<file path="src/rtl/ifm_pad_writer_if.sv">
// Stream input and buffer write-side bundle for ifm_pad_writer.
// The master modport is the pad writer itself; slave is its environment.
interface ifm_pad_writer_if #(
  parameter int ADDR_BIT = 15
);
  logic                s_valid;
  logic                s_ready;
  logic [31:0]         s_data;
  logic                ifm_consumed;
  logic [ADDR_BIT-2:0] bram_addr_write;
  logic                bram_en_write;
  logic [3:0]          in_0;
  logic [3:0]          in_1;
  logic [3:0]          in_2;
  logic [3:0]          in_3;
  logic [3:0]          in_4;
  logic [3:0]          in_5;
  logic [3:0]          in_6;
  logic [3:0]          in_7;
  logic                buf_sel;
  logic                frame_rdy;

  modport master (
    input  s_valid, s_data, ifm_consumed,
    output s_ready, bram_addr_write, bram_en_write,
    output in_0, in_1, in_2, in_3, in_4, in_5, in_6, in_7,
    output buf_sel, frame_rdy
  );

  modport slave (
    output s_valid, s_data, ifm_consumed,
    input  s_ready, bram_addr_write, bram_en_write,
    input  in_0, in_1, in_2, in_3, in_4, in_5, in_6, in_7,
    input  buf_sel, frame_rdy
  );
endinterface

</file>
<file path="src/rtl/ifm_pad_writer.sv">
// Writes a zero-padded raster frame into the write half of the ping-pong
// IFM buffer and swaps halves once the reader has released the other one.
module ifm_pad_writer #(
  parameter int IMG_W    = 112,
  parameter int IMG_H    = 112,
  parameter int PAD      = 1,
  parameter int ADDR_BIT = 15
) (
  input  logic             clk,
  input  logic             rst_n,
  ifm_pad_writer_if.master bus
);

  localparam int WP = IMG_W + 2 * PAD;
  localparam int HP = IMG_H + 2 * PAD;
  localparam int AW = ADDR_BIT - 1;
  localparam int CW = (WP > 1) ? $clog2(WP) : 1;
  localparam int RW = (HP > 1) ? $clog2(HP) : 1;

  typedef enum logic {
    WRITE,
    WAIT_SWAP
  } state_t;

  state_t        state;
  state_t        state_next;
  logic [RW-1:0] row;
  logic [CW-1:0] col;
  logic [AW-1:0] addr_cnt;
  logic          interior;
  logic          is_last;
  logic          advance;
  logic          swap;
  logic          bank_free;
  logic [AW-1:0] addr_q;
  logic [31:0]   data_q;
  logic          en_q;
  logic          buf_sel_q;
  logic          frame_rdy_q;

  // Border positions advance on their own; interior ones wait for a beat.
  always_comb begin
    interior   = (row >= RW'(PAD)) && (row < RW'(PAD + IMG_H)) &&
                 (col >= CW'(PAD)) && (col < CW'(PAD + IMG_W));
    is_last    = (row == RW'(HP - 1)) && (col == CW'(WP - 1));
    advance    = 1'b0;
    swap       = 1'b0;
    state_next = state;
    case (state)
      WRITE: begin
        advance = !interior || bus.s_valid;
        if (advance && is_last) state_next = WAIT_SWAP;
      end
      WAIT_SWAP: begin
        swap = bank_free || bus.ifm_consumed;
        if (swap) state_next = WRITE;
      end
    endcase
  end

  assign bus.s_ready = (state == WRITE) && interior;

  always_ff @(posedge clk or negedge rst_n) begin
    if (!rst_n) state <= WRITE;
    else        state <= state_next;
  end

  // Linear address tracks r*WP+c incrementally instead of multiplying.
  always_ff @(posedge clk or negedge rst_n) begin
    if (!rst_n) begin
      row      <= '0;
      col      <= '0;
      addr_cnt <= '0;
    end else if (advance) begin
      if (is_last) begin
        row      <= '0;
        col      <= '0;
        addr_cnt <= '0;
      end else begin
        addr_cnt <= addr_cnt + AW'(1);
        if (col == CW'(WP - 1)) begin
          col <= '0;
          row <= row + RW'(1);
        end else begin
          col <= col + CW'(1);
        end
      end
    end
  end

  always_ff @(posedge clk or negedge rst_n) begin
    if (!rst_n) begin
      en_q   <= 1'b0;
      addr_q <= '0;
      data_q <= '0;
    end else begin
      en_q <= advance;
      if (advance) begin
        addr_q <= addr_cnt;
        data_q <= interior ? bus.s_data : 32'd0;
      end
    end
  end

  // A consume pulse coinciding with a swap leaves the bank marked free.
  always_ff @(posedge clk or negedge rst_n) begin
    if (!rst_n) begin
      bank_free   <= 1'b1;
      buf_sel_q   <= 1'b0;
      frame_rdy_q <= 1'b0;
    end else begin
      bank_free   <= bus.ifm_consumed || (bank_free && !swap);
      buf_sel_q   <= buf_sel_q ^ swap;
      frame_rdy_q <= swap;
    end
  end

  assign bus.bram_en_write   = en_q;
  assign bus.bram_addr_write = addr_q;
  assign bus.buf_sel         = buf_sel_q;
  assign bus.frame_rdy       = frame_rdy_q;
  assign bus.in_0            = data_q[3:0];
  assign bus.in_1            = data_q[7:4];
  assign bus.in_2            = data_q[11:8];
  assign bus.in_3            = data_q[15:12];
  assign bus.in_4            = data_q[19:16];
  assign bus.in_5            = data_q[23:20];
  assign bus.in_6            = data_q[27:24];
  assign bus.in_7            = data_q[31:28];

endmodule
</file>
<file path="src/flat_wrapper.sv">
// flat-port wrapper written by rule: the top's interface ports become plain ports
module ifm_pad_writer_flat 
#(
  parameter int IMG_W    = 112,
  parameter int IMG_H    = 112,
  parameter int PAD      = 1,
  parameter int ADDR_BIT = 15
)
  (clk, rst_n, bus_s_valid, bus_s_data, bus_ifm_consumed, bus_s_ready, bus_bram_addr_write, bus_bram_en_write, bus_in_0, bus_in_1, bus_in_2, bus_in_3, bus_in_4, bus_in_5, bus_in_6, bus_in_7, bus_buf_sel, bus_frame_rdy);
  ifm_pad_writer_if #(.ADDR_BIT(ADDR_BIT)) bus_i ();
  input  logic clk;
  input  logic rst_n;
  input wire logic [$bits(bus_i.s_valid)-1:0] bus_s_valid;
  input wire logic [$bits(bus_i.s_data)-1:0] bus_s_data;
  input wire logic [$bits(bus_i.ifm_consumed)-1:0] bus_ifm_consumed;
  output wire logic [$bits(bus_i.s_ready)-1:0] bus_s_ready;
  output wire logic [$bits(bus_i.bram_addr_write)-1:0] bus_bram_addr_write;
  output wire logic [$bits(bus_i.bram_en_write)-1:0] bus_bram_en_write;
  output wire logic [$bits(bus_i.in_0)-1:0] bus_in_0;
  output wire logic [$bits(bus_i.in_1)-1:0] bus_in_1;
  output wire logic [$bits(bus_i.in_2)-1:0] bus_in_2;
  output wire logic [$bits(bus_i.in_3)-1:0] bus_in_3;
  output wire logic [$bits(bus_i.in_4)-1:0] bus_in_4;
  output wire logic [$bits(bus_i.in_5)-1:0] bus_in_5;
  output wire logic [$bits(bus_i.in_6)-1:0] bus_in_6;
  output wire logic [$bits(bus_i.in_7)-1:0] bus_in_7;
  output wire logic [$bits(bus_i.buf_sel)-1:0] bus_buf_sel;
  output wire logic [$bits(bus_i.frame_rdy)-1:0] bus_frame_rdy;
  assign bus_i.s_valid = bus_s_valid;
  assign bus_i.s_data = bus_s_data;
  assign bus_i.ifm_consumed = bus_ifm_consumed;
  assign bus_s_ready = bus_i.s_ready;
  assign bus_bram_addr_write = bus_i.bram_addr_write;
  assign bus_bram_en_write = bus_i.bram_en_write;
  assign bus_in_0 = bus_i.in_0;
  assign bus_in_1 = bus_i.in_1;
  assign bus_in_2 = bus_i.in_2;
  assign bus_in_3 = bus_i.in_3;
  assign bus_in_4 = bus_i.in_4;
  assign bus_in_5 = bus_i.in_5;
  assign bus_in_6 = bus_i.in_6;
  assign bus_in_7 = bus_i.in_7;
  assign bus_buf_sel = bus_i.buf_sel;
  assign bus_frame_rdy = bus_i.frame_rdy;
  ifm_pad_writer #(.IMG_W(IMG_W), .IMG_H(IMG_H), .PAD(PAD), .ADDR_BIT(ADDR_BIT)) u_core (.clk(clk), .rst_n(rst_n), .bus(bus_i));
endmodule
</file>
<file path="config.mk">
export PLATFORM = asap7
export DESIGN_NAME = ifm_pad_writer_flat
export DESIGN_NICKNAME = d
export VERILOG_FILES = /design/src/rtl/ifm_pad_writer_if.sv /design/src/rtl/ifm_pad_writer.sv /design/src/flat_wrapper.sv
export SDC_FILE = /design/constraint.sdc
export NUM_CORES = 1
export LEC_CHECK = 0
export BUFFER_PORTS_ARGS = -buffer_cell BUFx2_ASAP7_75t_R
export CELL_PAD_IN_SITES_DETAIL_PLACEMENT = 0
export CELL_PAD_IN_SITES_GLOBAL_PLACEMENT = 2
export CORE_UTILIZATION = 34
export CORNER = TC
export DETAILED_ROUTE_END_ITERATION = 8
export GPL_ROUTABILITY_DRIVEN = 0
export HOLD_SLACK_MARGIN = 12.0
export PLACE_DENSITY = 0.8
export SYNTH_ARGS = -nofsm -noshare
export SYNTH_HDL_FRONTEND = slang
export SYNTH_SLANG_ARGS = --single-unit
</file>
<file path="constraint.sdc">
# times in ps, capacitances in fF
create_clock -name clk -period 300 [get_ports clk]
set_clock_uncertainty 20 [all_clocks]
set_input_delay 75 -clock clk [delete_from_list [all_inputs] [get_ports clk]]
set_output_delay 75 -clock clk [all_outputs]
set_load 5 [all_outputs]
</file>
**Yosys cells after proc, flatten, opt, wreduce, memory -nomap -nowiden**

Index checks and enable logic that the tools add are counted.

- Flip-flop bits (word level): 79
- Input port bits: 36
- Output and inout port bits: 50
- Word-level logic and storage cells: 46

- $add $sub $neg: 3
- Magnitude comparators: 4
- Equality and inequality tests: 2
- Multiplexer cells: 11
- Bitwise logic cells: 2
- Reductions and logical operators: 14

Operators with widths:

| operator | number |
|---|---|
| $mux 32 | 1 |
| $mux 7 | 4 |
| $add 14x1->14 const B | 1 |
| $add 7x1->7 const B | 2 |
| $eq 7x7->1 const B | 2 |
| $ge 7x1->1 const B | 2 |
| $lt 7x7->1 const B | 2 |
| $mux 14 | 1 |
| $logic_and 1x1->1 | 7 |
| $mux 1 | 4 |
| $logic_or 1x1->1 | 3 |
| $logic_not 1->1 | 2 |
| $pmux 1 s2 | 1 |
| $reduce_and 2->1 | 1 |
| $reduce_bool 2->1 | 1 |
| $not 1->1 | 1 |
| $xor 1x1->1 | 1 |

**Logic depth before layout (Yosys ltp)**

Gate-level depths: netlist of run 1.

- Depth in word-level cells: 9
- Gate-level depth with buffers: 8
- Mapped depth without buffers: 5

**Worst setup path before layout of run 1**

No wires, ideal clock.

- Kind: register to register
- From: reg u_core.col[3]
- To: reg u_core.addr_cnt[1]
- Library setup time: 28.0 ps
- Data arrival time: 290.9 ps
- Required time: 252.0 ps
- Path slack: -38.8 ps
- Stages on the path, launching flop included: 8
- Path buffers: 2
- Clock period less this slack: 338.8 ps
- Cells stage by stage: DFFASRHQNx1 AND4x1 AND2x2 OR5x1 BUFx2 BUFx3 OA211x2 OAI22x1

- Word-level cells in the longest chain between the ends: 6
- Elaborated cells on any way between the ends: 10
- Those cells by class: order compare (2); eq/ne (1); mux (2); reduce/logical (5)

RTL lines:

| element | line | source |
|---|---|---|
| start, declared | ifm_pad_writer.sv:28 | `logic [CW-1:0] col;` |
| start signal, assigned | ifm_pad_writer.sv:85 | `col <= col + CW'(1);` |
| $ge 7x1->1 | ifm_pad_writer.sv:44 | `(col >= CW'(PAD)) && (col < CW'(PAD + IMG_W));` |
| $logic_and 1x1->1 | ifm_pad_writer.sv:43 | `interior = (row >= RW'(PAD)) && (row < RW'(PAD + IMG_H)) &&` |
| $logic_and 1x1->1 | ifm_pad_writer.sv:44 |  |
| $logic_not 1->1 | ifm_pad_writer.sv:51 | `advance = !interior \|\| bus.s_valid;` |
| $logic_or 1x1->1 | ifm_pad_writer.sv:51 |  |
| $mux 1 | ifm_pad_writer.sv:49 | `case (state)` |
| end signal, assigned | ifm_pad_writer.sv:80 | `addr_cnt <= addr_cnt + AW'(1);` |
| end, declared | ifm_pad_writer.sv:29 | `logic [AW-1:0] addr_cnt;` |

Parallel ways exist; a longest one is shown, timed or not.
A chain may end at the register's enable or synchronous reset.

**Worst setup path in the final report of run 1**

- From: reg u_core.col[3]
- To: out bus_s_ready

- Word-level cells in the longest chain between the ends: 4
- Elaborated cells on any way between the ends: 5
- Those cells by class: order compare (2); reduce/logical (3)

RTL lines:

| element | line | source |
|---|---|---|
| $ge 7x1->1 | ifm_pad_writer.sv:44 |  |
| $logic_and 1x1->1 | ifm_pad_writer.sv:43 |  |
| $logic_and 1x1->1 * | ifm_pad_writer.sv:44 |  |
| $logic_and 1x1->1 * | ifm_pad_writer.sv:61 | `assign bus.s_ready = (state == WRITE) && interior;` |
| end, declared | flat_wrapper.sv:16 | `output wire logic [$bits(bus_i.s_ready)-1:0] bus_s_ready;` |

Mark *: on every way between the ends. The rest lies on a longest branch, timed or not.

==> results of run 1 <==
worst reg2reg max path, stage delays in order, from the launching register on:
cell	delay, ps
DFFASRHQNx1	63
AND4x2	44
BUFx3	21
NOR2x1	8
OR5x1	50
BUFx3	29
BUFx6f	21
BUFx6f	19
AND3x1	21
AOI21x1	13
power groups by stage:
stage	sequential, µW	combinational (µW)	clock (µW)
3_5_place_dp	381	418	0
4_1_cts	373	453	198
3_3_place_gp	380	415	0
6_report	373	474	193
5_1_grt	377	494	207
2_1_floorplan	398	283	0
cells in the final DEF (no fill, tap or decap), drive strengths merged:
| cell type | instances |
|---|---|
| NOR2 | 12 |
| AO31 | 1 |
| OR2 | 5 |
| XOR2 | 4 |
| AO21 | 7 |
| AO32 | 36 |
| NOR3 | 2 |
| OR5 | 7 |
| AO22 | 3 |
| OA211 | 2 |
| OAI21 | 5 |
| NAND2 | 12 |
| OAI22 | 2 |
| AND3 | 24 |
| OR4 | 11 |
| OR3 | 17 |
| AND2 | 5 |
| AND4 | 5 |
| OA21 | 4 |
| INV | 75 |
| AOI21 | 20 |
| DFFASRHQN | 79 |
| BUF | 201 |
| AND5 | 7 |
| TIEHI | 79 |
| NAND3 | 1 |
| XNOR2 | 3 |
synth_stat cells (2+ instances only):
| cell type | number |
|---|---|
| NAND2x1 | 11 |
| XOR2x2 | 4 |
| AND3x1 | 24 |
| OA211x2 | 2 |
| AO21x1 | 7 |
| OAI21x1 | 5 |
| OR4x1 | 11 |
| AOI21x1 | 20 |
| OR2x2 | 5 |
| NOR3x1 | 2 |
| BUFx2 | 19 |
| OR5x1 | 7 |
| BUFx3 | 6 |
| OR3x1 | 17 |
| DFFASRHQNx1 | 79 |
| OAI22x1 | 2 |
| AO22x1 | 2 |
| AO32x1 | 36 |
| OA21x2 | 4 |
| AND2x2 | 5 |
| AND4x1 | 5 |
| NOR2x1 | 12 |
| INVx1 | 69 |
| XNOR2x2 | 3 |
| AND5x1 | 7 |
flip-flops by register name, indices dropped and copies added, names as in the netlist:
register,cells
u_core.col,7
u_core.addr_cnt,14
u_core.bus.bram_addr_write,14
u_core.row,7
u_core.data_q,32
u_core.bus.frame_rdy,1
u_core.bus.buf_sel,1
u_core.state,1
u_core.bank_free,1
u_core.bus.bram_en_write,1
final timing paths:
check | from | endpoint | cells after the start
setup / recovery | u_core.col[3] | bus_s_ready | 4
hold / removal | rst_n | u_core.bus.buf_sel | 3
setup reg to reg | u_core.col[3] | u_core.bus.bram_addr_write[2] | 9
hold reg to reg | u_core.bus.bram_addr_write[13] | u_core.bus.bram_addr_write[13] | 1
max in group asynchronous | rst_n | u_core.bank_free | 3
min in group clk | bus_s_data[19] | u_core.data_q[19] | 3
area by class of cell:
type | instances | area [µm²]
fillers | 846 | 81.97
inverters | 69 | 3.047
tie cells | 79 | 3.455
clock inverters | 6 | 0.5395
flip-flops and latches | 79 | 29.95
repair buffers | 191 | 16.68
well taps | 94 | 2.741
clock buffers | 10 | 1.094
multi-input cells | 195 | 22.25
timing repair:
action,in CTS,in global routing
pin swaps,33,17
setup buffers,10,10
gates cloned,4,2
resized for setup,22,26
hold buffers,34,0
endpoints found under the setup margin,50,73
endpoints found under the hold margin,39,0
metrics by stage:
step	util, %	setup WS, ps	cell area, µm²	hold WS, ps
after floorplan	-	-25.18	60.61	28.33
after global placement	44.18	-7.556	71.44	38.03
after detailed placement	44.18	-10.33	71.44	38.51
after CTS	48.10	-60.20	77.78	22.29
after global routing	49.31	-67.02	79.75	19.13
final	49.31	-58.16	79.75	21.42
kinds of logic after synthesis:
| kind of cell | Yosys count | synth area share (%) |
|---|---|---|
| compound gates | 80 | 16.65 |
| xor+xnor | 7 | 2.010 |
| buf+inv | 95 | 9.084 |
| flops | 79 | 53.62 |
| other cells | 1 | 0.07831 |
| simple gates | 108 | 18.56 |
metal layers:
metal  share of wire [%]  track usage (%)  vias to the layer above
M5                   4.9            2.907                        0
M6                     0                0                        0
M4                   8.4            1.801                       65
M7                     0                0                        -
M1                     -                -                     1722
M2                    35            15.55                     2519
M3                    52            15.19                      262
==> flow_summary_export.csv, run 1 <==
group,metric,value,unit
run_status,status,"finished with violations",
run_status,violations,"negative setup slack",
yosys,synth_seq_area_share,53.62,%
yosys,yosys.area.top_type_share,53.62,%
yosys,ys_ff_latch,79,
worst_setup_path,critPathBufInv,1,
timing,setup_viol,69,
flow_run,drv_cap,0,
yosys,netlist_area,55.86,µm²
final_layout,drive_above_1_share,39.75,%
timing,setup_slack,-58.16,ps
floorplan,dieArea,219.5,µm²
clock_network,cts_tree,"done",
timing,hold_viol,0,
worst_setup_path,slowest_delay,63,ps
yosys,async_reset_ff_share,100.0,%
power_and_ir_drop,vdd_drop_max,3.100,mV
floorplan,core-area,161.7,µm²
power_and_ir_drop,p_int,631.6,µW
detailed_routing,m2Wirelength,451,µm
yosys,netlist_instances,370,
yosys,yosys_warnings,1,
global_route,grt_pass1_vias,4375,
global_route,grt_usage,7.260,%
clock_network,path_clk_slew,27,ps
power_and_ir_drop,pwr-share-clk,18.6,%
final_layout,finalNonFillerCells,723,
power_and_ir_drop,p_per_area,13040,nW/µm²
detailed_routing,routed_wirelength,1.292,mm
detailed_routing,wl_m4,109,µm
floorplan,start_util,34.54,%
timing,min_period_over_period,119.4,%
timing,tns,-1234,ps
yosys,synth_cell_types,31,
global_route,grt_max_degree,80,
floorplan,io_pins,86,
power_and_ir_drop,p_leak,0.05870,µW
yosys,synth.top_cells.by_area,"DFFASRHQNx1, AO32x1, INVx1",
power_and_ir_drop,netSwitchingPower,408.2,µW
clock_network,h-tree-depth,3,
global_route,grt_pass1_wl,2.033,mm
floorplan,num_rows,47,
timing,min_period,358.2,ps
worst_setup_path,required,205,ps
worst_setup_path,endpoint_kind,"output pin",
detailed_routing,via_count,4568,
detailed_routing,drtIter0Drc,102,
power_and_ir_drop,swShare,39.25,%
yosys,avgSynthCellArea,0.1510,µm²
power_and_ir_drop,combPwrFrac,45.6,%
clock_network,insertion_delay,65,ps
power_and_ir_drop,seqPwrFrac,35.8,%
detailed_routing,detail-route-antenna-nets,0,
place,portBuffers,85,
timing,slew_headroom,52.60,%
timing,rsz0062_at_grt,"yes",
worst_setup_path,crit_slowest_cell,"DFFASRHQNx1",
detailed_routing,drc,0,
worst_setup_path,crit_family,"simple AND/OR/NAND/NOR gates",
clock_network,cts.sinks,79,
final_layout,finalNetCount,660,
worst_setup_path,startpoint_type,"flop",
final_layout,insertedDiodeCount,0,
worst_setup_path,crit_path_cell_trace,"AND4x2 -> OR2x2 -> AND5x2 -> BUFx6f",
worst_setup_path,cp_max_fo,4,
worst_setup_path,path_class,"reg2out",
clock_network,clockBufferDepth,2,
yosys,synth_top_area_cell,"DFFASRHQNx1",
clock_network,numCtsBuffers,9,
global_route,grt-ovfl-total,0,
detailed_routing,wl_per_cell,1.787,µm
place,dp.cells,651,
final_layout,area_growth,42.78,%
detailed_routing,drtPass1Iterations,3,
detailed_routing,m3WireLength,667,µm
min_path,min_path_type,"in2async",
floorplan,fp.dieH,14.82,µm
place,hpwl,875.2,µm
worst_setup_path,cp.arrival,263,ps
floorplan,die_x,14.82,µm
timing,fmax,2792,MHz
worst_setup_path,rrSetupSlack,-28,ps
clock_network,clock-root-buffer,"BUFx4",
yosys,synth_ff_type,"DFFASRHQNx1",
power_and_ir_drop,power,1040,µW
timing,tightest_slew,151.7,ps
detailed_routing,vias_per_cell,6.318,
timing,slew_violations,0,
Note: power is estimated with default switching activity, not from simulation.
==> run 2: changes to the inputs <==
--- a/config.mk
+++ b/config.mk
@@ -5,6 +5,7 @@
 export SDC_FILE = /design/constraint.sdc
 export NUM_CORES = 1
 export LEC_CHECK = 0
+export ABC_AREA = 1
 export BUFFER_PORTS_ARGS = -buffer_cell BUFx2_ASAP7_75t_R
 export CELL_PAD_IN_SITES_DETAIL_PLACEMENT = 0
 export CELL_PAD_IN_SITES_GLOBAL_PLACEMENT = 2
==> run 2 against run 1 <==
The run still ends with negative setup slack unresolved. Worst setup slack worse by 4.8 ps. Non-clock buffer count is 9 higher. Clock power is 15% higher. Highest routed layer unchanged.
==> flow_summary_export.csv, run 2 <==
group,metric,value,unit
worst_setup_path,r2r-end,"u_core.data_q[24]",
worst_setup_path,slowest_delay,74,ps
timing,rsz0062_at_grt,"yes",
detailed_routing,routed_wirelength,1.392,mm
power_and_ir_drop,p_per_area,11860,nW/µm²
floorplan,dieArea,256.6,µm²
final_layout,layout_commonest_cell,"BUFx2",
final_layout,max_flop_register,"u_core.data_q",
place,place_area,81.76,µm²
yosys,synth_seq_area_share,44.81,%
yosys,netlist_instances,492,
timing,tightest_slew,78.76,ps
detailed_routing,drtPass1Iterations,2,
timing,tns,-1761,ps
detailed_routing,drtIter0Drc,48,
worst_setup_path,r2r_cells,13,
worst_setup_path,cp.arrival,268,ps
final_layout,mostFrequentLayoutCells,"BUFx2, INVx1, DFFASRHQNx1, TIEHIx1, OAI21x1",
timing,min_period,363.0,ps
flow_run,drv_cap,0,
timing,slew_headroom,75.39,%
clock_network,clock-root-buffer,"BUFx4",
worst_setup_path,reg2reg_from,"u_core.row[3]",
worst_setup_path,cp_max_fo,3,
detailed_routing,drc,0,
clock_network,insertion_delay,65,ps
timing,fin_hold_ws,18.80,ps
final_layout,insertedDiodeCount,0,
timing,hold_viol,0,
yosys,post-synth-top-count-cell,"INVx1",
global_route,grt-ovfl-total,0,
worst_setup_path,rrSetupSlack,-32,ps
worst_setup_path,crit_slowest_cell,"DFFASRHQNx1",
floorplan,start_util,34.70,%
timing,min_period_over_period,121.0,%
global_route,grt_pass1_vias,4849,
yosys,synth.top_cells.by_area,"DFFASRHQNx1, NAND2x1, OAI21x1",
detailed_routing,wl_per_cell,1.611,µm
power_and_ir_drop,power,1145,µW
floorplan,io_pins,86,
clock_network,numCtsBuffers,9,
place,portBuffers,85,
detailed_routing,detail-route-antenna-nets,0,
clock_network,h-tree-depth,3,
timing,fmax,2755,MHz
place,dp_slack,-17.90,ps
worst_setup_path,startpoint_type,"flop",
final_layout,largest_reg_flops,32,
power_and_ir_drop,vdd_drop_max,2.830,mV
yosys,netlist_area,66.84,µm²
floorplan,core-area,192.6,µm²
run_status,status,"finished with violations",
yosys,synth_top_area_cell,"DFFASRHQNx1",
timing,setup_viol,75,
clock_network,path_clk_slew,25,ps
min_path,min_path_type,"in2async",
run_status,violations,"negative setup slack",
clock_network,cts.sinks,79,
floorplan,fp.dieH,16.02,µm
floorplan,die_x,16.02,µm
worst_setup_path,path_class,"reg2out",
yosys,yosys_warnings,1,
final_layout,drive_above_1_share,43.18,%
yosys,synth_ff_type,"DFFASRHQNx1",
final_layout,finalNetCount,793,
yosys,avgSynthCellArea,0.1358,µm²
timing,slew_violations,0,
global_route,grt_pass1_wl,2.299,mm
clock_network,cts_tree,"done",
yosys,synthTopCellsByCount,"INVx1, NAND2x1, DFFASRHQNx1",
worst_setup_path,endpoint_kind,"output pin",
worst_setup_path,required,205,ps
yosys,async_reset_ff_share,100.0,%
floorplan,num_rows,51,
final_layout,fin_area,96.49,µm²
worst_setup_path,crit_path_cell_trace,"NOR2x1 -> AND2x2 -> AOI21x1 -> NAND3x2 -> NOR2x2 -> BUFx6f",
yosys,yosys.area.top_type_share,44.81,%
place,hpwl,938.5,µm
clock_network,clockBufferDepth,2,
yosys,synth_cell_types,26,
final_layout,area_growth,44.37,%
yosys,ys_ff_latch,79,
detailed_routing,via_count,4781,
power_and_ir_drop,p_leak,0.08879,µW
detailed_routing,vias_per_cell,5.534,
timing,setup_slack,-62.97,ps
global_route,grt_usage,6.880,%
global_route,grt_max_degree,42,
run 2: layout make-up:
cell class / count / area (µm²)
Clock buffer: 13 / 1.677
Clock inverter: 3 / 0.2624
Fill cell: 1041 / 96.10
Inverter: 115 / 5.132
Multi-Input combinational cell: 273 / 33.15
Sequential cell: 79 / 29.95
Tap cell: 102 / 2.974
Tie cell: 79 / 3.455
Timing Repair Buffer: 200 / 19.89
run 2: worst max-delay path by stage:
stage                   from                       endpoint  cells after the start  slack [ps]
2_1_floorplan  u_core.col[4]  u_core.bus.bram_addr_write[4]                     10          -8
3_3_place_gp   u_core.row[3]                  u_core.col[6]                     11         -15
3_5_place_dp   u_core.row[6]  u_core.bus.bram_addr_write[8]                     10         -18
4_1_cts        u_core.row[3]                    bus_s_ready                      9         -67
5_1_grt        u_core.row[5]                    bus_s_ready                      7         -79
6_report       u_core.row[5]                    bus_s_ready                      6         -63
run 2: kinds of logic (layout without fill, tap and decap cells):
kind of cell / count (synthesis) / after routing / share of synthesized area [%]
AOI/OAI and AO/OA: 92 / 92 / 15.73
xor gates and xnor gates: 16 / 16 / 3.839
buffers and inverters: 139 / 331 / 11.89
DFF: 79 / 79 / 44.81
other: 1 / 79 / 0.06545
and+or+nand+nor: 165 / 165 / 23.67
run 2: critical path, delay by kind of cell, from the launching register on:
kind / cells / cell delay [ps]
AND/OR/NAND/NOR: 4 / 90
buffers and inverters: 1 / 23
flip-flops: 1 / 74
AO/OA/AOI/OAI: 1 / 15
run 2: metrics by stage:
step	utilization (%)	instances
final	50.10	864
after global placement	42.46	782
after CTS	47.96	858
after detailed placement	42.46	782
after global routing	50.10	864
after floorplan	-	570
run 2: what timing repair did:
item                                    in CTS  in global routing
setup buffers                               10                  7
endpoints found under the hold margin       41                  0
gates resized for setup                     88                 61
pin swaps                                   17                 26
endpoints found under the setup margin      73                 76
cloned                                      15                  1
hold buffers                                36                  0
run 2: layer usage:
layer / vias to the layer above / GRT usage (%) / wire length [µm]
M1: 1895 / - / -
M3: 196 / 13.90 / 691
M6: 0 / 0 / 0
M2: 2645 / 15.00 / 548
M5: 0 / 2.449 / 51
M4: 45 / 2.253 / 101
M7: - / 0 / 0
run 2: power breakdown:
part | total, µW | internal (µW) | switching (µW) | leakage [µW]
Combinational | 594 | 274 | 320 | 0.0744
Sequential | 329 | 294 | 34.7 | 0.0119
Clock | 221 | 109 | 112 | 0.00247
Total | 1140 | 677 | 467 | 0.0888
==> run 3: changes to the inputs <==
--- a/config.mk
+++ b/config.mk
@@ -9,12 +9,13 @@
 export BUFFER_PORTS_ARGS = -buffer_cell BUFx2_ASAP7_75t_R
 export CELL_PAD_IN_SITES_DETAIL_PLACEMENT = 0
 export CELL_PAD_IN_SITES_GLOBAL_PLACEMENT = 2
-export CORE_UTILIZATION = 34
+export CORE_UTILIZATION = 35
 export CORNER = TC
+export CTS_BUF_LIST = BUFx2_ASAP7_75t_R BUFx4_ASAP7_75t_R BUFx8_ASAP7_75t_R
 export DETAILED_ROUTE_END_ITERATION = 8
 export GPL_ROUTABILITY_DRIVEN = 0
 export HOLD_SLACK_MARGIN = 12.0
-export PLACE_DENSITY = 0.8
+export PLACE_DENSITY = 0.82
 export SYNTH_ARGS = -nofsm -noshare
 export SYNTH_HDL_FRONTEND = slang
 export SYNTH_SLANG_ARGS = --single-unit
==> run 3 against run 2 <==
The flow still finishes with violations (negative setup slack). First-iteration DRC count is 21% higher. Non-clock buffer count is 4 lower. Clock power is 19% lower. Power is 4.6% lower. Clock-buffer cell count is 3 lower. Fmax is 0.81% lower. Register-to-register slack worse by 4 ps. Cell count is 0.69% lower. Critical path depth is 3 higher. Sequential power hardly changed. Worst hold slack better by 0.80 ps.
==> flow_summary_export.csv, run 3 (synthesized netlist as in run 2, its figures left out) <==
group,metric,value,unit
timing,fmax,2733,MHz
detailed_routing,via_count,4710,
final_layout,nFillCells,961,
power_and_ir_drop,vdd_drop_max,3.343,mV
floorplan,dieArea,250.2,µm²
timing,slew_violations,0,
run_status,violations,"negative setup slack",
timing,setup_viol,76,
detailed_routing,vias_per_cell,5.490,
worst_setup_path,cp.arrival,271,ps
clock_network,numCtsBuffers,9,
final_layout,drive_above_1_share,42.48,%
detailed_routing,drc,0,
power_and_ir_drop,p_leak,0.08448,µW
timing,min_period,365.9,ps
worst_setup_path,path_class,"reg2out",
timing,min_period_over_period,122.0,%
final_layout,largest_reg_flops,32,
timing,hold_viol,0,
clock_network,insertion_delay,64,ps
place,portBuffers,85,
final_layout,seq_area,29.95,µm²
clock_network,clockBufferDepth,2,
floorplan,num_rows,50,
floorplan,start_util,35.95,%
detailed_routing,drtIter0Drc,58,
place,dp.cells,777,
worst_setup_path,endpoint_kind,"output pin",
place,dp_slack,-17.67,ps
clock_network,path_clk_slew,25,ps
power_and_ir_drop,p_per_area,11530,nW/µm²
timing,tightest_slew,104.9,ps
clock_network,clock-root-buffer,"BUFx4",
global_route,grt_max_degree,34,
final_layout,insertedDiodeCount,0,
final_layout,max_flop_register,"u_core.data_q",
place,hpwl,921.9,µm
global_route,grt_pass1_wl,2.242,mm
timing,setup_slack,-65.93,ps
final_layout,layout_commonest_cell,"BUFx2",
floorplan,io_pins,86,
floorplan,fp.dieH,15.82,µm
final_layout,mostFrequentLayoutCells,"BUFx2, INVx1, DFFASRHQNx1, TIEHIx1, OAI21x1",
min_path,min_path_type,"in2async",
timing,rsz0062_at_grt,"yes",
global_route,grt_pass1_vias,4695,
final_layout,finalNonFillerCells,858,
final_layout,multi_input_area,33.10,µm²
floorplan,die_x,15.82,µm
worst_setup_path,required,205,ps
detailed_routing,detail-route-antenna-nets,0,
detailed_routing,routed_wirelength,1.335,mm
clock_network,cts_tree,"done",
clock_network,h-tree-depth,3,
detailed_routing,drtPass1Iterations,2,
clock_network,cts.sinks,79,
global_route,grt_usage,6.963,%
global_route,grt-ovfl-total,0,
worst_setup_path,startpoint_type,"flop",
final_layout,finalNetCount,789,
flow_run,drv_cap,0,
worst_setup_path,cp_max_fo,5,
timing,fin_hold_ws,19.60,ps
timing,slew_headroom,67.21,%
run_status,status,"finished with violations",
power_and_ir_drop,power,1092,µW
detailed_routing,wl_per_cell,1.556,µm
final_layout,area_growth,41.71,%
floorplan,core-area,185.9,µm²
run 3: cell types whose count changed in the layout (fill, tap and decap cells not counted), moves of 2 or more:
cell and change:
BUFx10 -2, BUFx8 -2, BUFx4f +3, BUFx6f -12
BUFx3 +7, INVx1 +2, INVx3 +3
run 3: where the power goes:
group	internal (µW)	switching, µW
sequential	294	34.9
combinational	268	316
clock	65.1	113
total	628	464
run 3: final cells by class:
class                   count  area share, %
clock inverters             6         0.4618
tie cells                  79          3.648
clock buffers              10          1.047
repair buffers            196          19.81
flip-flops and latches     79          31.62
well taps                 100          3.079
inverters                 115          5.388
multi-input cells         273          34.94
run 3: per-stage QoR:
stage               setup TNS, ps  cell area, µm²  utilization [%]
detailed placement         -828.6           81.33            43.75
global placement           -663.4           81.33            43.75
floorplan                  -81.62           70.84                -
global route                -3103           94.71            50.95
finish                      -2110           94.71            50.95
CTS                         -1856           93.15            50.11
run 3: critical path, stage by stage (launching register included):
cell and delay (ps):
DFFASRHQNx1 57, BUFx3 26, INVx3 9, NOR2x1 12
NAND2x1 13, NOR2x1 16, NOR2x2 17, NAND3x2 17
NOR2x2 15, BUFx6f 23
run 3: final timing paths:
check / startpoint / end / slack (ps) / cells past startpoint
worst max-delay path: u_core.row[3] / bus_s_ready / -66 / 9
worst min-delay path: rst_n / u_core.col[1] / 20 / 3
worst max register to register: u_core.row[3] / u_core.row[4] / -36 / 14
worst min register to register: u_core.bus.bram_addr_write[12] / u_core.bus.bram_addr_write[12] / 35 / 1
max in group asynchronous: rst_n / u_core.bank_free / 182 / 3
min in group clk: bus_s_data[14] / u_core.data_q[14] / 21 / 4
run 3: metal layers:
metal	part of all wire, %	track usage, %	routed length [µm]
M7	0	0	0
M6	0	0	0
M5	2.5	1.834	33
M4	8.8	2.783	118
M3	49	13.89	652
M2	40	15.55	530
run 3: repair_timing:
action,CTS,global route
hold endpoints to repair,36,0
hold buffers,35,0
pin swaps,10,14
setup endpoints to repair,74,76
gates cloned,12,0
resized for setup,95,24
setup buffers,17,4
